==> src/rtl/lift_pkg.sv <==
// Shared types for the lift scan controller: FSM states and direction encodings.
package lift_pkg;

    typedef enum logic [1:0] {
        IDLE      = 2'd0,
        MOVE_UP   = 2'd1,
        MOVE_DOWN = 2'd2,
        DOOR      = 2'd3
    } state_t;

    localparam logic [1:0] DIR_NONE = 2'b00;
    localparam logic [1:0] DIR_UP   = 2'b01;
    localparam logic [1:0] DIR_DOWN = 2'b10;

    function automatic logic [1:0] dir_code(input logic up);
        return up ? DIR_UP : DIR_DOWN;
    endfunction

endpackage

==> src/rtl/lift_call_scan.sv <==
// Combinational scan of the call bitmap relative to a floor: calls above, below,
// at the floor, and ahead in the preferred direction.
module lift_call_scan #(
    parameter int N_FLOORS = 8,
    parameter int FLOOR_W  = 3
) (
    input  logic [N_FLOORS-1:0] pending,
    input  logic [FLOOR_W-1:0]  current_floor,
    input  logic                dir_pref,
    output logic                above,
    output logic                below,
    output logic                here,
    output logic                pref_ahead
);

    always_comb begin
        above = 1'b0;
        below = 1'b0;
        here  = 1'b0;
        for (int i = 0; i < N_FLOORS; i++) begin
            if (i > int'(current_floor))       above = above | pending[i];
            else if (i < int'(current_floor))  below = below | pending[i];
            else                               here  = pending[i];
        end
        pref_ahead = dir_pref ? above : below;
    end

endmodule

==> src/rtl/lift_scan_controller.sv <==
// Single-car SCAN/collective lift controller for an N-floor shaft with travel and
// door timing and idle return to a home floor.
module lift_scan_controller
    import lift_pkg::*;
#(
    parameter int N_FLOORS     = 8,
    parameter int MOVE_CYCLES  = 4,
    parameter int DOOR_CYCLES  = 3,
    parameter int IDLE_TIMEOUT = 5,
    parameter int HOME_FLOOR   = 0,
    localparam int FLOOR_W     = (N_FLOORS > 1) ? $clog2(N_FLOORS) : 1
) (
    input  logic                clk,
    input  logic                rst_n,
    input  logic [N_FLOORS-1:0] call_req,
    output logic [N_FLOORS-1:0] pending,
    output logic [FLOOR_W-1:0]  current_floor,
    output logic [1:0]          direction,
    output logic                moving,
    output logic                door_open,
    output logic                arrived,
    output logic                homing
);

    localparam int MW = $clog2(MOVE_CYCLES + 1);
    localparam int DW = $clog2(DOOR_CYCLES + 1);
    localparam int IW = $clog2(IDLE_TIMEOUT + 1);

    state_t                state_q, state_d;
    logic [FLOOR_W-1:0]    floor_q, floor_d, nf;
    logic [N_FLOORS-1:0]   pending_q, pending_d, latch_v, pend_nxt, call_mask;
    logic [1:0]            direction_q, direction_d;
    logic                  moving_q, moving_d, door_q, door_d, arrived_q, arrived_d;
    logic                  homing_q, homing_d, dir_pref_q, dir_pref_d;
    logic [MW-1:0]         move_cnt_q, move_cnt_d;
    logic [DW-1:0]         door_cnt_q, door_cnt_d;
    logic [IW-1:0]         idle_cnt_q, idle_cnt_d;
    logic                  above, below, here, pref_ahead;
    logic                  above_n, below_n, here_n, pref_ahead_n;
    logic                  go_pref, any_call;

    // Scan at the current floor drives IDLE/DOOR decisions; scan at the next
    // floor (with this cycle's calls merged in) drives the arrival decision.
    lift_call_scan #(.N_FLOORS(N_FLOORS), .FLOOR_W(FLOOR_W)) u_scan_cur (
        .pending(pending_q), .current_floor(floor_q), .dir_pref(dir_pref_q),
        .above(above), .below(below), .here(here), .pref_ahead(pref_ahead)
    );

    lift_call_scan #(.N_FLOORS(N_FLOORS), .FLOOR_W(FLOOR_W)) u_scan_nxt (
        .pending(pend_nxt), .current_floor(nf), .dir_pref(dir_pref_q),
        .above(above_n), .below(below_n), .here(here_n), .pref_ahead(pref_ahead_n)
    );

    always_comb begin
        call_mask = '1;
        if (state_q == IDLE || state_q == DOOR) call_mask[floor_q] = 1'b0;
        latch_v  = call_req & call_mask;
        pend_nxt = pending_q | latch_v;
        nf       = (state_q == MOVE_DOWN) ? floor_q - FLOOR_W'(1) : floor_q + FLOOR_W'(1);
    end

    always_comb begin
        state_d     = state_q;
        floor_d     = floor_q;
        pending_d   = pend_nxt;
        dir_pref_d  = dir_pref_q;
        homing_d    = homing_q;
        move_cnt_d  = move_cnt_q;
        door_cnt_d  = door_cnt_q;
        idle_cnt_d  = '0;
        arrived_d   = 1'b0;
        direction_d = DIR_NONE;
        go_pref     = 1'b0;
        any_call    = 1'b0;

        if (homing_q && (|latch_v)) homing_d = 1'b0;

        case (state_q)
            IDLE: begin
                if (call_req[floor_q] || here) begin
                    pending_d[floor_q] = 1'b0;
                    state_d    = DOOR;
                    door_cnt_d = DW'(DOOR_CYCLES);
                end else if (above && (dir_pref_q || !below)) begin
                    state_d    = MOVE_UP;
                    dir_pref_d = 1'b1;
                    move_cnt_d = MW'(MOVE_CYCLES);
                end else if (below) begin
                    state_d    = MOVE_DOWN;
                    dir_pref_d = 1'b0;
                    move_cnt_d = MW'(MOVE_CYCLES);
                end else if (!(|call_req)) begin
                    idle_cnt_d = (idle_cnt_q == IW'(IDLE_TIMEOUT)) ? idle_cnt_q
                                                                  : idle_cnt_q + IW'(1);
                    if (idle_cnt_d == IW'(IDLE_TIMEOUT) && floor_q != FLOOR_W'(HOME_FLOOR)) begin
                        idle_cnt_d = '0;
                        homing_d   = 1'b1;
                        move_cnt_d = MW'(MOVE_CYCLES);
                        dir_pref_d = (floor_q < FLOOR_W'(HOME_FLOOR));
                        state_d    = (floor_q < FLOOR_W'(HOME_FLOOR)) ? MOVE_UP : MOVE_DOWN;
                    end
                end
            end
            MOVE_UP, MOVE_DOWN: begin
                if (move_cnt_q == MW'(1)) begin
                    floor_d   = nf;
                    arrived_d = 1'b1;
                    if (here_n) begin
                        pending_d[nf] = 1'b0;
                        state_d       = DOOR;
                        door_cnt_d    = DW'(DOOR_CYCLES);
                        homing_d      = 1'b0;
                    end else if (pref_ahead_n || (homing_d && nf != FLOOR_W'(HOME_FLOOR))) begin
                        move_cnt_d = MW'(MOVE_CYCLES);
                    end else begin
                        state_d  = IDLE;
                        homing_d = 1'b0;
                    end
                end else begin
                    move_cnt_d = move_cnt_q - MW'(1);
                end
            end
            default: begin
                // DOOR: a fresh call at this floor keeps the door open a full dwell
                if (call_req[floor_q]) begin
                    door_cnt_d = DW'(DOOR_CYCLES);
                end else if (door_cnt_q == DW'(1)) begin
                    if (pref_ahead) begin
                        state_d    = dir_pref_q ? MOVE_UP : MOVE_DOWN;
                        move_cnt_d = MW'(MOVE_CYCLES);
                    end else if (above) begin
                        state_d    = MOVE_UP;
                        dir_pref_d = 1'b1;
                        move_cnt_d = MW'(MOVE_CYCLES);
                    end else if (below) begin
                        state_d    = MOVE_DOWN;
                        dir_pref_d = 1'b0;
                        move_cnt_d = MW'(MOVE_CYCLES);
                    end else begin
                        state_d = IDLE;
                    end
                end else begin
                    door_cnt_d = door_cnt_q - DW'(1);
                end
            end
        endcase

        // In DOOR the direction shows where the car will head next, if anywhere
        if (state_q == MOVE_UP || state_q == MOVE_DOWN) begin
            go_pref  = pref_ahead_n;
            any_call = above_n | below_n;
        end else begin
            go_pref  = pref_ahead;
            any_call = above | below;
        end
        case (state_d)
            MOVE_UP:   direction_d = DIR_UP;
            MOVE_DOWN: direction_d = DIR_DOWN;
            DOOR:      direction_d = go_pref  ? dir_code(dir_pref_d)  :
                                     any_call ? dir_code(!dir_pref_d) : DIR_NONE;
            default:   direction_d = DIR_NONE;
        endcase

        moving_d = (state_d == MOVE_UP) || (state_d == MOVE_DOWN);
        door_d   = (state_d == DOOR);
    end

    always_ff @(posedge clk or negedge rst_n) begin
        if (!rst_n) begin
            state_q     <= IDLE;
            floor_q     <= '0;
            pending_q   <= '0;
            direction_q <= DIR_NONE;
            moving_q    <= 1'b0;
            door_q      <= 1'b0;
            arrived_q   <= 1'b0;
            homing_q    <= 1'b0;
            dir_pref_q  <= 1'b1;
            move_cnt_q  <= '0;
            door_cnt_q  <= '0;
            idle_cnt_q  <= '0;
        end else begin
            state_q     <= state_d;
            floor_q     <= floor_d;
            pending_q   <= pending_d;
            direction_q <= direction_d;
            moving_q    <= moving_d;
            door_q      <= door_d;
            arrived_q   <= arrived_d;
            homing_q    <= homing_d;
            dir_pref_q  <= dir_pref_d;
            move_cnt_q  <= move_cnt_d;
            door_cnt_q  <= door_cnt_d;
            idle_cnt_q  <= idle_cnt_d;
        end
    end

    assign pending       = pending_q;
    assign current_floor = floor_q;
    assign direction     = direction_q;
    assign moving        = moving_q;
    assign door_open     = door_q;
    assign arrived       = arrived_q;
    assign homing        = homing_q;

endmodule

==> config.mk <==
export PLATFORM = ihp-sg13g2
export DESIGN_NAME = lift_scan_controller
export DESIGN_NICKNAME = d
export VERILOG_FILES = /design/src/rtl/lift_pkg.sv /design/src/rtl/lift_call_scan.sv /design/src/rtl/lift_scan_controller.sv
export SDC_FILE = /design/constraint.sdc
export NUM_CORES = 1
export LEC_CHECK = 0
export BUFFER_PORTS_ARGS = -buffer_cell sg13g2_buf_1
export CAP_MARGIN = 0
export CORE_MARGIN = 17
export CORE_UTILIZATION = 61
export CTS_CLUSTER_DIAMETER = 40
export CTS_CLUSTER_SIZE = 6
export DETAILED_ROUTE_END_ITERATION = 7
export PLACE_DENSITY_LB_ADDON = 0.2
export SYNTH_ARGS = -nofsm -noshare
export SYNTH_HDL_FRONTEND = slang
export SYNTH_SLANG_ARGS = --single-unit
export TNS_END_PERCENT = 10
==> constraint.sdc <==
create_clock -name clk -period 2.4 [get_ports clk]
set_clock_uncertainty 0.15 [all_clocks]
set_input_delay 0.48 -clock clk [delete_from_list [all_inputs] [get_ports clk]]
set_output_delay 0.48 -clock clk [all_outputs]
set_load 0.01 [all_outputs]
==> ihp-sg13g2_excerpts/config.mk <==
# Some lines of ihp-sg13g2/config.mk
# A value set with ?= is a default, which the design's own settings replace.
export DONT_USE_CELLS += \
sg13g2_lgcp_1 \
sg13g2_sighold \
sg13g2_slgcp_1 \
sg13g2_dfrbp_2
export IO_PLACER_V ?= Metal2
export IO_PLACER_H ?= Metal3
export CORE_MARGIN ?= 17.5
export PLACE_DENSITY ?= 0.65
export MIN_ROUTING_LAYER    ?= Metal2
export MAX_ROUTING_LAYER    ?= Metal5
==> ihp-sg13g2_excerpts/tech.lef <==
# Some lines of ihp-sg13g2/lef/sg13g2_tech.lef
LAYER Metal1
  TYPE ROUTING ;
  DIRECTION HORIZONTAL ;
  PITCH 0.42 ;
  WIDTH 0.16 ;
END Metal1
LAYER Metal2
  TYPE ROUTING ;
  DIRECTION VERTICAL ;
  PITCH 0.48 ;
  WIDTH 0.20 ;
END Metal2
LAYER Metal3
  TYPE ROUTING ;
  DIRECTION HORIZONTAL ;
  PITCH 0.42 ;
  WIDTH 0.20 ;
END Metal3
LAYER Metal4
  TYPE ROUTING ;
  DIRECTION VERTICAL ;
  PITCH 0.48 ;
  WIDTH 0.20 ;
END Metal4
LAYER Metal5
  TYPE ROUTING ;
  DIRECTION HORIZONTAL ;
  PITCH 0.42 ;
  WIDTH 0.20 ;
END Metal5
# Some lines of ihp-sg13g2/lef/sg13g2_stdcell.lef
SITE CoreSite
  CLASS CORE ;
  SIZE 0.48 BY 3.78 ;
END CoreSite
==> ihp-sg13g2_excerpts/setRC.tcl <==
# Some lines of ihp-sg13g2/setRC.tcl
# kohm/um and pF/um, for estimates until the routed wires are extracted.
set_layer_rc -layer Metal2 -resistance 2.53519E-03 -capacitance 1.69121E-04
set_layer_rc -layer Metal3 -resistance 1.54329E-03 -capacitance 1.82832E-04
set_layer_rc -layer Metal4 -resistance 6.31424E-04 -capacitance 1.66454E-04
set_layer_rc -layer Metal5 -resistance 6.84051E-04 -capacitance 8.57431E-05
set_wire_rc -signal -resistance 2.07259E-03 -capacitance 1.73072E-04
set_wire_rc -clock -resistance 2.48603E-03 -capacitance 1.44812E-04
==> ihp-sg13g2_excerpts/cells.lib <==
/* Excerpt of the cell library that the flow read, with its values unchanged. Cells: for some kinds
   of gate, the type with the most total area after synthesis (run 1). Some cells of the worst setup
   path after layout (run 1) are included. Some of that path's arcs have their delay table, with
   only the index points near the path's slews and loads. Where several tables fit an arc's edges,
   the slowest sets its delay; tables that set no delay on this path are left out. Everything else
   is left out. */
/* ihp-sg13g2/lib/sg13g2_stdcell_typ_1p20V_25C.lib */
library (sg13g2_stdcell_typ_1p20V_25C) {
  delay_model : table_lookup;
  capacitive_load_unit (1,pf);
  leakage_power_unit : "1pW";
  time_unit : "1ns";
  voltage_unit : "1V";
  nom_temperature : 25;
  nom_voltage : 1.2;
  operating_conditions (sg13g2_stdcell_typ_1p20V_25C) {
    process : 1;
    temperature : 25;
    voltage : 1.2;
  }
  lu_table_template (TIMING_DELAY_7x7ds1) {
    variable_1 : input_net_transition;
    variable_2 : total_output_net_capacitance;
  }
  cell (sg13g2_a221oi_1) {
    area : 14.5152;
    pin (Y) {
      direction : "output";
      function : "!((A1*A2)+(B1*B2)+C1)";
      timing () {
        related_pin : "C1";
        timing_sense : negative_unate;
        timing_type : combinational;
        when : "(!A1 * !A2 * B1 * !B2)";
        cell_rise (TIMING_DELAY_7x7ds1) {
          index_1 ("0.0186, 0.0966, 0.174");
          index_2 ("0.001, 0.0234");
          values ( \
            "0.0608354, 0.227885", \
            "0.0892334, 0.26018", \
            "0.109292, 0.292247" \
          );
        }
      }
    }
    pin (A1) {
      direction : "input";
      capacitance : 0.00296655;
      rise_capacitance : 0.00294125;
      fall_capacitance : 0.00299185;
    }
    pin (A2) {
      direction : "input";
      capacitance : 0.00300247;
      rise_capacitance : 0.00305076;
      fall_capacitance : 0.00295419;
    }
    pin (B1) {
      direction : "input";
      capacitance : 0.00292453;
      rise_capacitance : 0.00291621;
      fall_capacitance : 0.00293285;
    }
    pin (B2) {
      direction : "input";
      capacitance : 0.00302059;
      rise_capacitance : 0.00308525;
      fall_capacitance : 0.00295594;
    }
    pin (C1) {
      direction : "input";
      capacitance : 0.0028559;
      rise_capacitance : 0.00293337;
      fall_capacitance : 0.00277843;
    }
  }
  cell (sg13g2_buf_1) {
    area : 7.2576;
    pin (X) {
      direction : "output";
      function : "A";
      timing () {
        related_pin : "A";
        timing_sense : positive_unate;
        timing_type : combinational;
        cell_rise (TIMING_DELAY_7x7ds1) {
          index_1 ("0.0966, 0.174, 0.3294");
          index_2 ("0.001, 0.0234, 0.039");
          values ( \
            "0.0829743, 0.149228, 0.192875", \
            "0.103788, 0.170779, 0.214343", \
            "0.132908, 0.202704, 0.246186" \
          );
        }
      }
    }
    pin (A) {
      direction : "input";
      capacitance : 0.00226339;
      rise_capacitance : 0.00229273;
      fall_capacitance : 0.00223405;
    }
  }
  cell (sg13g2_dfrbpq_1) {
    area : 48.9888;
    cell_leakage_power : 510.516;
    pin (Q) {
      direction : "output";
      function : "IQ";
      timing () {
        related_pin : "CLK";
        timing_sense : non_unate;
        timing_type : rising_edge;
        cell_rise (TIMING_DELAY_7x7ds1) {
          index_1 ("0.0186, 0.0966");
          index_2 ("0.001, 0.0234, 0.039");
          values ( \
            "0.156312, 0.221556, 0.264872", \
            "0.193883, 0.259702, 0.303134" \
          );
        }
      }
    }
    pin (CLK) {
      direction : "input";
      capacitance : 0.00276968;
      rise_capacitance : 0.00296935;
      fall_capacitance : 0.00253673;
    }
    pin (D) {
      direction : "input";
      capacitance : 0.00141962;
      rise_capacitance : 0.00140953;
      fall_capacitance : 0.00142972;
    }
    pin (RESET_B) {
      direction : "input";
      capacitance : 0.00508666;
      rise_capacitance : 0.00509659;
      fall_capacitance : 0.00507838;
    }
    ff (IQ,IQN) {
      clear : "RESET_B'";
      clocked_on : "CLK";
      next_state : "D";
    }
  }
  cell (sg13g2_nand2b_1) {
    area : 9.072;
    pin (Y) {
      direction : "output";
      function : "!(!A_N*B)";
      timing () {
        related_pin : "A_N";
        timing_sense : positive_unate;
        timing_type : combinational;
        cell_rise (TIMING_DELAY_7x7ds1) {
          index_1 ("0.0186, 0.0966");
          index_2 ("0.001, 0.0234, 0.039, 0.0648");
          values ( \
            "0.0520899, 0.117563, 0.161084, 0.23316", \
            "0.0854411, 0.151485, 0.195193, 0.267197" \
          );
        }
      }
    }
    pin (A_N) {
      direction : "input";
      capacitance : 0.00224218;
      rise_capacitance : 0.0022721;
      fall_capacitance : 0.00221226;
    }
    pin (B) {
      direction : "input";
      capacitance : 0.00302537;
      rise_capacitance : 0.00314371;
      fall_capacitance : 0.00290704;
    }
  }
  cell (sg13g2_nor2_1) {
    area : 7.2576;
    cell_leakage_power : 82.9235;
    pin (Y) {
      direction : "output";
      function : "!(A+B)";
      timing () {
        related_pin : "A";
        timing_sense : negative_unate;
        timing_type : combinational;
        cell_fall (TIMING_DELAY_7x7ds1) {
          index_1 ("0.174, 0.3294");
          index_2 ("0.001, 0.0234, 0.039");
          values ( \
            "0.0665129, 0.158645, 0.202051", \
            "0.0866908, 0.21205, 0.267323" \
          );
        }
      }
    }
    pin (A) {
      direction : "input";
      capacitance : 0.00304068;
      rise_capacitance : 0.00301218;
      fall_capacitance : 0.00306918;
    }
    pin (B) {
      direction : "input";
      capacitance : 0.00291906;
      rise_capacitance : 0.00299277;
      fall_capacitance : 0.00284534;
    }
  }
  cell (sg13g2_o21ai_1) {
    area : 9.072;
    cell_leakage_power : 126.64;
    pin (Y) {
      direction : "output";
      function : "!((A1+A2)*B1)";
      timing () {
        related_pin : "A2";
        timing_sense : negative_unate;
        timing_type : combinational;
        cell_rise (TIMING_DELAY_7x7ds1) {
          index_1 ("0.0186, 0.0966");
          index_2 ("0.001, 0.0234");
          values ( \
            "0.0584838, 0.216364", \
            "0.0878974, 0.251992" \
          );
        }
      }
    }
    pin (A1) {
      direction : "input";
      capacitance : 0.00337155;
      rise_capacitance : 0.00346418;
      fall_capacitance : 0.00327892;
    }
    pin (A2) {
      direction : "input";
      capacitance : 0.0033406;
      rise_capacitance : 0.00352754;
      fall_capacitance : 0.00315366;
    }
    pin (B1) {
      direction : "input";
      capacitance : 0.00320963;
      rise_capacitance : 0.00329962;
      fall_capacitance : 0.00311964;
    }
  }
}
# [Yosys cells after proc, flatten, opt, wreduce, memory -nomap -nowiden]
# Index checks and enable logic that the tools add are counted.
[op_classes] addsub=5 shift=0 multipliers=0 mux=154 eq_ne=20 bitwise_logic=32 n_div=0 n_lt_le_gt_ge=32 n_reduce_logical=24
[ops] op="two-way mux 1 bit" n=96
[ops] op="two-way mux 3 bit" n=21
[ops] op="two-way mux 2 bit" n=23
[ops] op="two-way mux 8 bit" n=4
[ops] op="OR 1 bit" n=26
[ops] op="AND 8 bit" n=3
[ops] op="greater-than comparator 3 bit, first input constant" n=8
[ops] op="< comparator 3 bit, first input constant" n=6
[ops] op="NOT 8 bit" n=2
[ops] op="one-hot mux 8 bit (2 select lines)" n=1
[ops] op="OR reduction 8 bit" n=2
[ops] op="greater-than comparator 2 x 3 -> 1 bit, first input constant" n=4
[ops] op="< comparator 1 x 3 -> 1 bit, first input constant" n=4
[ops] op="< comparator 2 x 3 -> 1 bit, first input constant" n=4
[ops] op="nonzero test 3 bit" n=3
[ops] op="equality test 2 bit, second input constant" n=4
[ops] op="< comparator 3 x 4 -> 1 bit, second input constant" n=2
[ops] op="OR 8 bit" n=1
[ops] op="one-hot mux 2 bit (2 select lines)" n=2
[ops] op="AND reduction 8 bit" n=1
[ops] op="adder 3 x 1 -> 3 bit, second input constant" n=2
[ops] op="demux 1 bit (select 3 bit)" n=2
[ops] op="equality test 2 x 1 -> 1 bit, second input constant" n=3
[ops] op="equality test 3 bit, second input constant" n=2
[ops] op="other kinds (24)" n=41
[word_totals] romBits=0 ff_bits=28 mem_count=0 latchBits=0 ram_bits=0 elab_cells=279

# [Depth between registers and ports, before layout]
# Gate-level depths: netlist (run 1).
[logic_depth] ltp_word=35 ltp_mapped=14

# [Cells and area by module]
# A second synthesis (run 1) with hierarchy kept.
[unflattened] cells_unflattened=325 area_unflattened_um2=4414.0
[modules_own_cells] mod="lift_scan_controller" area_per_inst_um2=3521.6 cells_each=239 n_inst=1
[modules_own_cells] mod="lift_call_scan" area_per_inst_um2=446.2 cells_each=43 n_inst=2

# [Worst setup path before layout (run 1)]
# No wires, ideal clock.
[synth_timing] path_type="input-to-reg" start="input call_req[1]" end="register move_cnt_q[0]" t_required_ns=2.127 cell_stages=11 setup_ns=0.123 arrival_ns=1.619 setup_slack_ns=0.508 path_cell_list="nor2_1 -> nand3_1 -> nand3_1 -> o21ai_1 -> a221oi_1 -> and2_1 -> o21ai_1 -> o21ai_1 -> a21o_1 -> inv_1 -> a21oi_1"
[synth_between] elab_chain_len=24 elab_cells_between_ends=62 cone_classes="eq/ne (5); mux (36); bitwise (14); reduce/logical (7)"
[synth_rtl] element="from (decl)" line_no="lift_scan_controller.sv:15" text="input logic [N_FLOORS-1:0] call_req,"
[synth_rtl] element="AND 8 bit" line_no="lift_scan_controller.sv:57" text="latch_v = call_req & call_mask;"
[synth_rtl] element="OR 8 bit" line_no="lift_scan_controller.sv:58" text="pend_nxt = pending_q | latch_v;"
[synth_rtl] element="OR 1 bit" line_no="lift_call_scan.sv:22" text="else if (i < int'(current_floor)) below = below | pending[i];"
[synth_rtl] element="two-way mux 1 bit" line_no="lift_call_scan.sv:22"
[synth_rtl] element="two-way mux 1 bit" line_no="lift_call_scan.sv:21" text="if (i > int'(current_floor)) above = above | pending[i];"
[synth_rtl] element="OR 1 bit" line_no="lift_call_scan.sv:22"
[synth_rtl] element="two-way mux 1 bit" line_no="lift_call_scan.sv:22"
[synth_rtl] element="two-way mux 1 bit" line_no="lift_call_scan.sv:21"
[synth_rtl] element="[8 not listed]"
[synth_rtl] element="two-way mux 1 bit" line_no="lift_call_scan.sv:21"
[synth_rtl] element="OR 1 bit" line_no="lift_call_scan.sv:22"
[synth_rtl] element="two-way mux 1 bit" line_no="lift_call_scan.sv:22"
[synth_rtl] element="two-way mux 1 bit" line_no="lift_call_scan.sv:21"
[synth_rtl] element="two-way mux 1 bit" line_no="lift_call_scan.sv:25" text="pref_ahead = dir_pref ? above : below;"
[synth_rtl] element="logical OR 1 bit" line_no="lift_scan_controller.sv:113" text="end else if (pref_ahead_n || (homing_d && nf != FLOOR_W'(HOME_FLOOR))) begin"
[synth_rtl] element="!= test 3 bit (no line)"
[synth_rtl] element="AND reduction 8 bit (no line) (*)"
[synth_rtl] element="to (signal assigned)" line_no="lift_scan_controller.sv:192" text="move_cnt_q <= move_cnt_d;"
[synth_rtl] element="to (decl)" line_no="lift_scan_controller.sv:35" text="logic [MW-1:0] move_cnt_q, move_cnt_d;"
# Mark *: on every way between the ends. The rest lies on a longest branch, timed or not. The select of a mux whose other input is x is not followed.
# A chain may end at the register's enable or synchronous reset.

# [Final worst setup path (run 1)]
[layout_timing] start="register state_q[0]" end="register direction_q[1] (netlist: direction[1])"
[layout_between] elab_chain_len=32 elab_cells_between_ends=101 cone_classes="order compare (14); eq/ne (6); mux (57); bitwise (15); reduce/logical (9)"
[layout_rtl] element="from (decl)" line_no="lift_scan_controller.sv:29" text="state_t state_q, state_d;"
[layout_rtl] element="from (signal assigned)" line_no="lift_scan_controller.sv:183" text="state_q <= state_d;"
[layout_rtl] element="branches (longest 31 deep; another with < comparator 1 x 3 -> 1 bit)"
[layout_rtl] element="one-hot mux 2 bit (3 select lines) (*)" line_no="lift_scan_controller.sv:156" text="case (state_d)"
[layout_rtl] element="via direction_d[1]" line_no="lift_scan_controller.sv:32" text="logic [1:0] direction_q, direction_d;"
[layout_rtl] element="to (signal assigned)" line_no="lift_scan_controller.sv:186" text="direction_q <= direction_d;"
[layout_rtl] element="to (decl)" line_no="lift_scan_controller.sv:32"
# Mark *: on every way through the listed nets, which the timed path passes.

# [Use of the excerpt's cells after synthesis (run 1)]
[synth_cells_by_type] cell_type="dfrbpq_1" n=28 total_area_um2=1371.7
[synth_cells_by_type] cell_type="nor2_1" n=56 total_area_um2=406.4
[synth_cells_by_type] cell_type="o21ai_1" n=37 total_area_um2=335.7
[synth_cells_by_type] cell_type="a221oi_1" n=12 total_area_um2=174.2
[synth_cells_by_type] cell_type="nand2b_1" n=15 total_area_um2=136.1
[synth_cells_by_type] cell_type="buf_1" n=12 total_area_um2=87.1
[synth_cells_by_type] cell_type="other types (25)" n=216 total_area_um2=2129.4
[synth_cells_by_type] cell_type="all cells" n=376 total_area_um2=4640.5

# [Cell delays on the worst setup path of the routed design (run 1)]
# Loads are pin plus wire capacitance. Wire resistance can move a delay away from a plain table lookup.
[layout_path_start] path_type="reg-to-reg" launch_clock_arrival_ns=0.1933
[layout_arcs] cell_type="dfrbpq_1" pins="CLK -> Q" edges="rise -> rise" input_wire_delay_ns=0.0000 input_slew_ns=0.0466 fanout=5 load_cap_pF=0.0258 arc_delay_ns=0.2418
[layout_arcs] cell_type="buf_1" pins="A -> X" edges="rise -> rise" input_wire_delay_ns=0.0005 input_slew_ns=0.1107 fanout=5 load_cap_pF=0.0208 arc_delay_ns=0.1454
[layout_arcs] cell_type="nand2b_1" pins="A_N -> Y" edges="rise -> rise" input_wire_delay_ns=0.0002 input_slew_ns=0.0929 fanout=6 load_cap_pF=0.0366 arc_delay_ns=0.1862
[layout_arcs] cell_type="buf_1" pins="A -> X" edges="rise -> rise" input_wire_delay_ns=0.0010 input_slew_ns=0.1675 fanout=4 load_cap_pF=0.0276 arc_delay_ns=0.1805
[layout_arcs] cell_type="mux2_1" pins="S -> X" edges="rise -> fall" input_wire_delay_ns=0.0003 input_slew_ns=0.1190 fanout=2 load_cap_pF=0.0086 arc_delay_ns=0.2004
[layout_arcs] cell_type="o21ai_1" pins="A2 -> Y" edges="fall -> rise" input_wire_delay_ns=0.0000 input_slew_ns=0.0531 fanout=1 load_cap_pF=0.0084 arc_delay_ns=0.1244
[layout_arcs] cell_type="o21ai_1" pins="B1 -> Y" edges="rise -> fall" input_wire_delay_ns=0.0001 input_slew_ns=0.1227 fanout=1 load_cap_pF=0.0038 arc_delay_ns=0.0703
[layout_arcs] cell_type="a221oi_1" pins="C1 -> Y" edges="fall -> rise" input_wire_delay_ns=0.0000 input_slew_ns=0.0568 fanout=2 load_cap_pF=0.0126 arc_delay_ns=0.1622
[layout_arcs] cell_type="buf_1" pins="A -> X" edges="rise -> rise" input_wire_delay_ns=0.0004 input_slew_ns=0.2173 fanout=3 load_cap_pF=0.0135 arc_delay_ns=0.1496
[layout_arcs] cell_type="nand2b_1" pins="A_N -> Y" edges="rise -> rise" input_wire_delay_ns=0.0002 input_slew_ns=0.0671 fanout=1 load_cap_pF=0.0047 arc_delay_ns=0.0838
[layout_arcs] cell_type="nand3_1" pins="C -> Y" edges="rise -> fall" input_wire_delay_ns=0.0001 input_slew_ns=0.0480 fanout=1 load_cap_pF=0.0037 arc_delay_ns=0.0836
[layout_arcs] cell_type="a22oi_1" pins="A2 -> Y" edges="fall -> rise" input_wire_delay_ns=0.0000 input_slew_ns=0.0761 fanout=3 load_cap_pF=0.0172 arc_delay_ns=0.1800
[layout_arcs] cell_type="nor2_1" pins="A -> Y" edges="rise -> fall" input_wire_delay_ns=0.0003 input_slew_ns=0.1781 fanout=1 load_cap_pF=0.0036 arc_delay_ns=0.0779
[layout_arcs] cell_type="a21oi_1" pins="A2 -> Y" edges="fall -> rise" input_wire_delay_ns=0.0000 input_slew_ns=0.0504 fanout=1 load_cap_pF=0.0030 arc_delay_ns=0.0781
[layout_path_end] arrival_ns=2.1605 t_required_ns=2.3212 setup_slack_ns=0.1607

==> results of run 1 <==
-- cells by family (layout without fill, tap and decap cells) --
| kind of cell | Yosys count | after routing |
|---|---|---|
| simple gates | 182 | 182 |
| compound gates | 109 | 109 |
| buf+inv | 42 | 102 |
| flops | 28 | 28 |
| xor+xnor | 8 | 8 |
| mux | 7 | 7 |
-- Yosys cell counts (2+ instances only) --
cell type / number / share of area
or2_1: 8 / 0.016
a221oi_1: 12 / 0.038
buf_2: 7 / 0.014
dfrbpq_1: 28 / 0.30
nor3_1: 12 / 0.023
a21oi_1: 36 / 0.070
and3_1: 2 / 0.0055
mux2_1: 6 / 0.023
a22oi_1: 19 / 0.044
buf_8: 2 / 0.010
nor2b_1: 6 / 0.012
a21o_1: 5 / 0.014
nand2b_1: 15 / 0.029
nand3b_1: 3 / 0.0082
and2_1: 5 / 0.0098
xor2_1: 3 / 0.0094
or3_1: 4 / 0.011
nand2_1: 30 / 0.047
nor2_2: 2 / 0.0047
buf_1: 12 / 0.019
nor2_1: 56 / 0.088
nand4_1: 5 / 0.012
inv_1: 20 / 0.023
nand3_1: 22 / 0.043
nor4_1: 7 / 0.016
o21ai_1: 37 / 0.072
or4_1: 4 / 0.013
xnor2_1: 5 / 0.016
-- power groups by stage --
stage / combinational [uW] / clock, uW / sequential (uW)
final: 1540 / 177 / 933
after global routing: 1680 / 195 / 949
after floorplan: 1070 / 0 / 915
after detailed placement: 1490 / 0 / 938
after CTS: 1490 / 180 / 929
after global placement: 1460 / 0 / 933
-- sequential cells by signal (all words and copies together) (netlist names) --
| register | cells |
|---|---|
| arrived | 1 |
| current_floor | 3 |
| dir_pref_q | 1 |
| direction | 2 |
| door_cnt_q | 2 |
| door_open | 1 |
| homing | 1 |
| idle_cnt_q | 3 |
| move_cnt_q | 3 |
| moving | 1 |
| pending | 8 |
| state_q | 2 |
-- timing repair --
action,CTS,global route
gates resized for setup,0,2
setup endpoints to repair,0,5
hold endpoints to repair,0,0
-- cell type report --
class,count,share of cell area
repair buffers,77,0.1136
flip-flops and latches,28,0.2704
inverters,20,0.02143
multi-input cells,306,0.5804
clock buffers,5,0.01429
-- worst max-delay path, delay by kind of cell (launching register included) --
family                 cells  cell delay [ns]
buffers and inverters      3             0.48
AND/OR/NAND/NOR            4             0.43
AO/OA/AOI/OAI              5             0.61
multiplexers               1             0.20
flip-flops                 1             0.24
-- layer usage --
| metal | share of wire | wire length [um] | vias to the layer above |
|---|---|---|---|
| Metal1 | - | - | 1485 |
| Metal3 | 0.44 | 5090 | 265 |
| Metal5 | 0.0096 | 110 | - |
| Metal2 | 0.44 | 5092 | 1363 |
| Metal4 | 0.10 | 1194 | 17 |
-- stage by stage --
| stage | hold slack [ns] | utilization | std cells | total power [uW] | setup WS [ns] |
|---|---|---|---|---|---|
| final | 0.1404 | 0.7032 | 436 | 2651 | 0.1607 |
| after global routing | 0.1629 | 0.7032 | 436 | 2821 | 0.01289 |
| after CTS | 0.1434 | 0.7027 | 436 | 2602 | 0.1189 |
| after detailed placement | 0.1296 | 0.6926 | 431 | 2425 | 0.1429 |
| after global placement | 0.1295 | 0.6906 | 429 | 2393 | 0.1924 |
| after floorplan | 0.1096 | - | 376 | 1989 | 0.5082 |
-- worst min-delay path by stage --
stage,from,endpoint,slack [ns],cells past startpoint
2_1_floorplan,idle_cnt_q[0],idle_cnt_q[0],0.11,1
3_3_place_gp,idle_cnt_q[0],idle_cnt_q[0],0.13,1
3_5_place_dp,idle_cnt_q[0],idle_cnt_q[0],0.13,1
4_1_cts,idle_cnt_q[0],idle_cnt_q[0],0.14,1
5_1_grt,door_cnt_q[1],door_cnt_q[1],0.16,1
6_report,idle_cnt_q[0],idle_cnt_q[0],0.14,1
==> out/results.txt, run 1 <==
status = completed
tap cells = 0
XOR/XNOR share of the synthesized area = 0.02502
setup TNS = 0 ns
clock tree sinks = 28
Metal3 global-route usage = 0.1742
syn_area_per_cell = 12.34 um^2
Max Root-Sink Buffers = 2
most frequent cells in the layout = buf_1, nor2_1, o21ai_1
pwr/cell area = 521.7 mW/mm^2
Initial Util = 0.6424
register area = 0.001374 mm^2
Critical path origin = state_q[0]
reg2reg start = state_q[0]
Clock Latency Late Sink = 0.20 ns
vias in the first global route = 2,878
max-fanout violation count = 0
Clock transition at path regs = 0.05 ns
final WL = 11,490 um
Metal2 Usage GRT = 0.2691
Critical Path RT = 2.32 ns
Starting DRT DRC Count = 429
Core Box Area = 0.007225 mm^2
largest family of logic cells by synthesized area = simple AND/OR/NAND/NOR gates
Seq pwr share = 0.352
Gate power share = 0.581
Least-Margin Pin Slew = 0.3109 ns
die area = 0.01470 mm^2
most used routing layer = Metal2
Max Cap Viol = 0
Seq/Total Area, Yosys = 0.2956
Net Sw Frac = 0.4491
Max Slew Vio Count = 0
Final GP Congestion = 0.5252
share of cells above drive strength 1 = 0.03670
VDD IR max = 14.45 mV
H-tree depth = 2
WL per Instance = 26.35 um
Cell Chain, Critical Path = buf_1 > nand2b_1 > buf_1 > mux2_1 > o21ai_1 > o21ai_1 > a221oi_1 > buf_1 > nand2b_1 > nand3_1 > a22oi_1 > nor2_1 > a21oi_1
initial antenna violation count = 0
Yosys cell types = 31
sw power = 1190 uW
cell repeated most along the worst path = buf_1
TritonCTS Buffers = 5
commonest non-fill, non-tap cell in the layout = buf_1
drt first pass iters = 5
FF-to-FF setup slack = 0.16 ns
Worst Setup End Kind = register
die span in y = 121.2 um
Die W = 121.2 um
Pleak = 0.1539 uW
fraction of the mapped netlist area in simple logic gates = 0.3402
Post-CTS Setup Inserts = 0
Total GRT Usage = 0.1098
CTS tree = built
# port buffers = 26
CP max stage delay = 0.24 ns
post-synthesis compound-gate area fraction = 0.2383
Main synth FF type = dfrbpq_1
endpoints failing setup = 0
crit share post-route = 0.9330
DP Area = 0.005004 mm^2
Core Rows = 22
Mapped Area = 0.004641 mm^2
fill count = 378
Final Critical Period = 2.239 ns
ant diodes = 0
synthesized net count = 386
nets@finish = 448
Post-DP HPWL = 9178 um
largest net degree at the start of global routing = 9
FF-to-FF path depth = 13
Hold Vio Cnt, Final = 0
Achievable Freq = 446.6 MHz
Clock Power Share = 0.067
max_slew headroom = 0.8760
vias per cell = 7.179
post-synthesis cell count = 376
Worst R2R End = direction[1]
Root Driver = buf_4
area of the multi-input gates = 0.002948 mm^2
first-pass GRT wire length = 18,300 um
I/O Pins = 27
DRC Markers = 0
Vias = 3,130
synth warn = 1
WP data arrival = 2.16 ns
Metal4 GRT Util = 0.005493
Max FO, Critical Path = 6
RSZ-0062 raised after global routing = false
FF+latch count, synth = 28
kind of critical path = register to register
hold_buf cts = 0
Worst Setup EP = direction[1]
grt total ovfl = 0
Internal Power = 1460 uW
ANT nets after route = 0
Worst setup SP type = register
HP Class = register to register
slowest CP cell = dfrbpq_1
multiplexer area fraction after synthesis = 0.03167
fin area = 0.005080 mm^2
synthesis-to-finish area growth = 9.461%
No activity file was read; power rests on OpenSTA's default activity.
==> run 2: changes to the inputs <==
==> constraint.sdc (replaced) <==
create_clock -name clk -period 2.1 [get_ports clk]
set_clock_uncertainty 0.15 [all_clocks]
set_input_delay 0.42 -clock clk [delete_from_list [all_inputs] [get_ports clk]]
set_output_delay 0.42 -clock clk [all_outputs]
set_load 0.01 [all_outputs]
==> run 2 against run 1 <==
Critical path depth unchanged. Sequential power up 16%. First-iteration DRC count up 14%. Register-to-register slack worse by 0.12 ns. Critical endpoint is now direction[0]. Via count up 4.4%. Highest routed layer unchanged. Cell count up 6.0%. Non-clock buffer count up 26. Routed wire length up 7.9%. Total power up 23%. Largest cell class unchanged. Worst hold slack better by 0.0012 ns.
==> out/results.txt, run 2 (same netlist as run 1, synthesis figures left out) <==
status = completed
Cell Chain, Critical Path = buf_2 > buf_2 > nor3_1 > a21oi_1 > a22oi_1 > nor2_1 > nor3_1 > a21o_1 > a21oi_1 > nand2b_1 > a21oi_1 > inv_1 > a21oi_1
CTS tree = built
Metal4 GRT Util = 0.002908
Least-Margin Pin Slew = 0.2598 ns
clock tree sinks = 28
tap cells = 0
ANT nets after route = 0
Hold Vio Cnt, Final = 0
vias per cell = 7.076
synthesis-to-finish area growth = 16.22%
Core Box Area = 0.007225 mm^2
VDD IR max = 7.257 mV
drt first pass iters = 5
smallest setup slack after layout = 0.03793 ns
Max Root-Sink Buffers = 2
fill count = 368
max-fanout violation count = 0
share of cells above drive strength 1 = 0.09091
Placed Cells = 441
register area = 0.001381 mm^2
endpoints failing setup = 0
H-tree depth = 2
Max Cap Viol = 0
Worst Setup End Kind = register
# port buffers = 26
Final GP Congestion = 0.5545
setup TNS = 0 ns
slowest CP cell = dfrbpq_2
I/O Pins = 27
fin area = 0.005394 mm^2
Core Rows = 22
Final Critical Period = 2.062 ns
Achievable Freq = 485.0 MHz
die span in y = 121.2 um
Max FO, Critical Path = 8
crit share post-route = 0.9819
most used routing layer = Metal2
pre-CTS WS = 0.06211 ns
final WL = 12,400 um
TritonCTS Buffers = 5
first-pass GRT wire length = 19,150 um
HP Class = register to register
area of the multi-input gates = 0.002996 mm^2
kind of critical path = register to register
Initial Util = 0.6424
DRC Markers = 0
Pleak = 0.1379 uW
Vias = 3,269
Metal2 Usage GRT = 0.2866
Metal3 global-route usage = 0.1836
commonest non-fill, non-tap cell in the layout = buf_1
most frequent cells in the layout = buf_1, nor2_1, o21ai_1
Clock transition at path regs = 0.06 ns
RSZ-0062 raised after global routing = true
WL per Instance = 26.84 um
cell repeated most along the worst path = a21oi_1
vias in the first global route = 3,044
Cell Count, Final, Fillers Out = 462
Critical Path RT = 2.02 ns
CP max stage delay = 0.25 ns
Clock Latency Late Sink = 0.20 ns
Root Driver = buf_4
Starting DRT DRC Count = 488
Max Slew Vio Count = 0
largest net degree at the start of global routing = 9
number of flip-flops in the largest register = 8
grt total ovfl = 0
FF-to-FF setup slack = 0.04 ns
initial antenna violation count = 0
Post-DP HPWL = 9557 um
die area = 0.01470 mm^2
Worst setup SP type = register
nets@finish = 474
WP data arrival = 1.99 ns
max_slew headroom = 0.8964
ant diodes = 0
Die W = 121.2 um
DP Area = 0.005115 mm^2
pwr/cell area = 604.6 mW/mm^2
Total GRT Usage = 0.1161
-- run 2: changes by cell type in the layout (fill, tap and decap cells not counted), sizes merged --
cell,delta
buf,+26
-- run 2: layout make-up --
| type | instances | area share |
|---|---|---|
| inverters | 20 | 0.02018 |
| clock buffers | 5 | 0.01345 |
| repair buffers | 103 | 0.1551 |
| flip-flops and latches | 28 | 0.2560 |
| multi-input cells | 306 | 0.5553 |
-- run 2: layer usage --
metal	vias to the layer above	part of all wire	wire (um)
Metal1	1531	-	-
Metal2	1439	0.43	5350
Metal3	270	0.44	5414
Metal4	29	0.12	1448
Metal5	-	0.015	185
-- run 2: through the flow --
| step | utilization | hold slack, ns | power, uW |
|---|---|---|---|
| floorplan | - | 0.1096 | 2273 |
| global placement | 0.7079 | 0.1269 | 2812 |
| detailed placement | 0.7079 | 0.1302 | 2853 |
| CTS | 0.7190 | 0.1442 | 3068 |
| global route | 0.7466 | 0.1667 | 3467 |
| finish | 0.7466 | 0.1416 | 3261 |
-- run 2: critical path: cells and delay by family, from the launching register on --
family          cells  cell delay [ns]
compound gates      6             0.73
buf+inv             3             0.33
flops               1             0.25
simple gates        4             0.48
-- run 2: path summary, 6_finish.rpt --
check                                       from                to  depth (start not counted)
worst max-delay path            current_floor[0]      direction[0]                         13
worst min-delay path               idle_cnt_q[0]     idle_cnt_q[0]                          1
max in group asynchronous                  rst_n  current_floor[2]                          2
worst min register to register     idle_cnt_q[0]     idle_cnt_q[0]                          1
worst max register to register  current_floor[0]      direction[0]                         13
min in group asynchronous                  rst_n        pending[7]                          1
-- run 2: what timing repair did --
action / CTS / global route
endpoints found under the setup margin: 2 / 11
resized for setup: 2 / 22
hold buffers: 0 / 0
setup buffers: 0 / 16
pin swaps: 0 / 11
endpoints found under the hold margin: 0 / 0
-- run 2: power breakdown --
| part | internal [uW] | switching (uW) |
|---|---|---|
| sequential | 946 | 138 |
| clock | 88.3 | 114 |
| combinational | 778 | 1200 |
==> run 3: changes to the inputs <==
--- a/config.mk
+++ b/config.mk
@@ -13,6 +13,7 @@
 export CTS_CLUSTER_SIZE = 6
 export DETAILED_ROUTE_END_ITERATION = 7
 export PLACE_DENSITY_LB_ADDON = 0.2
+export REMOVE_ABC_BUFFERS = 1
 export SYNTH_ARGS = -nofsm -noshare
 export SYNTH_HDL_FRONTEND = slang
 export SYNTH_SLANG_ARGS = --single-unit
==> run 3 against run 2 <==
Design area shrank 0.24%. Die area is the same. Setup slack gained 0.020 ns. Flip-flop and latch count is the same. Critical endpoint is now move_cnt_q[1]. Largest power group unchanged. Highest routed layer unchanged.
==> out/results.txt, run 3 (same netlist as run 1, synthesis figures left out) <==
# port buffers = 26
CTS tree = built
endpoints failing setup = 0
vias per cell = 6.857
most used routing layer = Metal2
kind of critical path = register to register
synthesis-to-finish area growth = 15.95%
WL per Instance = 25.70 um
Core Rows = 22
final WL = 12,030 um
pwr/cell area = 599.2 mW/mm^2
largest net degree at the start of global routing = 9
Final Critical Period = 2.042 ns
reg2reg start = state_q[1]
Clock Latency Late Sink = 0.20 ns
Worst Setup End Kind = register
drt first pass iters = 4
DRC Markers = 0
ANT nets after route = 0
setup TNS = 0 ns
Worst R2R End = move_cnt_q[1]
RSZ-0062 raised after global routing = true
first-pass GRT wire length = 18,970 um
status = completed
FF-to-FF setup slack = 0.06 ns
Cell Chain, Critical Path = buf_2 > xnor2_1 > nand3_1 > buf_1 > a21oi_2 > a22oi_1 > a21o_1 > nor3_1 > o21ai_1 > o21ai_1 > a21o_1 > inv_1 > a21oi_1
Vias = 3,209
Max Slew Vio Count = 0
max-fanout violation count = 0
Clock transition at path regs = 0.05 ns
nets@finish = 480
Total GRT Usage = 0.1134
Max Root-Sink Buffers = 2
clock tree sinks = 28
FF-to-FF path depth = 13
fin area = 0.005382 mm^2
ant diodes = 0
Cell Count, Final, Fillers Out = 468
CP max stage delay = 0.22 ns
TritonCTS Buffers = 5
number of flip-flops in the largest register = 8
Post-DP HPWL = 9792 um
Initial Util = 0.6424
fill count = 350
Metal4 GRT Util = 0.009693
Final GP Congestion = 0.5910
Hold EP = idle_cnt_q[0]
Worst path top cell family by delay = compound AO/OA/AOI/OAI gates
max_slew headroom = 0.8607
slowest CP cell = dfrbpq_2
tap cells = 0
most frequent cells in the layout = buf_1, nor2_1, o21ai_1
die area = 0.01470 mm^2
Die W = 121.2 um
cell depth of the worst hold path = 1
Hold Vio Cnt, Final = 0
Least-Margin Pin Slew = 0.3494 ns
Hold Path Origin = idle_cnt_q[0]
Starting DRT DRC Count = 330
HP Class = register to register
Final Util = 0.7449
crit share post-route = 0.9725
vias in the first global route = 2,989
total chip power = 3224 uW
WP data arrival = 1.96 ns
grt total ovfl = 0
Max Cap Viol = 0
I/O Pins = 27
share of cells above drive strength 1 = 0.08120
H-tree depth = 2
Achievable Freq = 489.7 MHz
Max FO, Critical Path = 6
die span in y = 121.2 um
commonest non-fill, non-tap cell in the layout = buf_1
Root Driver = buf_4
Critical Path RT = 2.02 ns
DP Area = 0.005211 mm^2
buffer and inverter count on the worst path = 3
VDD IR max = 7.924 mV
initial antenna violation count = 0
Core Box Area = 0.007225 mm^2
Pleak = 0.1419 uW
Metal2 Usage GRT = 0.2682
Worst setup SP type = register
Metal3 global-route usage = 0.1861
Placed Cells = 456
## run 3: per-layer routing
| layer | vias up | wire (um) |
|---|---|---|
| Metal2 | 1451 | 5317 |
| Metal4 | 10 | 1013 |
| Metal1 | 1550 | - |
| Metal5 | - | 80 |
| Metal3 | 198 | 5618 |
## run 3: worst reg2reg max path: stages, from the launching register on
cell and delay [ns]:
dfrbpq_2 0.22, buf_2 0.10, xnor2_1 0.18, nand3_1 0.16
buf_1 0.11, a21oi_2 0.11, a22oi_1 0.10, a21o_1 0.15
nor3_1 0.10, o21ai_1 0.14, o21ai_1 0.13, a21o_1 0.16
inv_1 0.06, a21oi_1 0.06
## run 3: layout make-up
cell class	instances	area [um^2]	share of cell area
repair buffers	109	856.4	0.1591
clock buffers	5	72.58	0.01349
multi-input cells	306	2965	0.5509
inverters	20	108.9	0.02023
flip-flops and latches	28	1379	0.2562
## run 3: report_power, final
group | internal [uW] | switching, uW
clock | 88.2 | 108
sequential | 944 | 119
combinational | 767 | 1200
total | 1800 | 1420
## run 3: worst max-delay path by stage
stage | cells after the start | startpoint | slack (ns) | end
floorplan | 11 | current_floor[0] | -0.29 | move_cnt_q[0]
global placement | 11 | call_req[6] | 0.03 | direction[0]
detailed placement | 12 | state_q[0] | 0.005 | move_cnt_q[2]
CTS | 12 | current_floor[0] | 0.04 | direction[0]
global route | 13 | state_q[1] | -0.03 | move_cnt_q[0]
finish | 13 | state_q[1] | 0.06 | move_cnt_q[1]
## run 3: repair_timing
action                     in CTS  in global routing
setup buffers                   0                  8
setup endpoints to repair       2                 11
pin swaps                       0                  9
cloned                          0                  0
gates resized for setup         1                 16
hold buffers                    0                  0
## run 3: metrics by stage
step	setup slack, ns	hold slack (ns)
finish	0.05775	0.1401
detailed placement	0.004991	0.1327
floorplan	-0.2907	0.1096
CTS	0.03919	0.1468
global placement	0.02779	0.1208
global route	-0.02931	0.1533
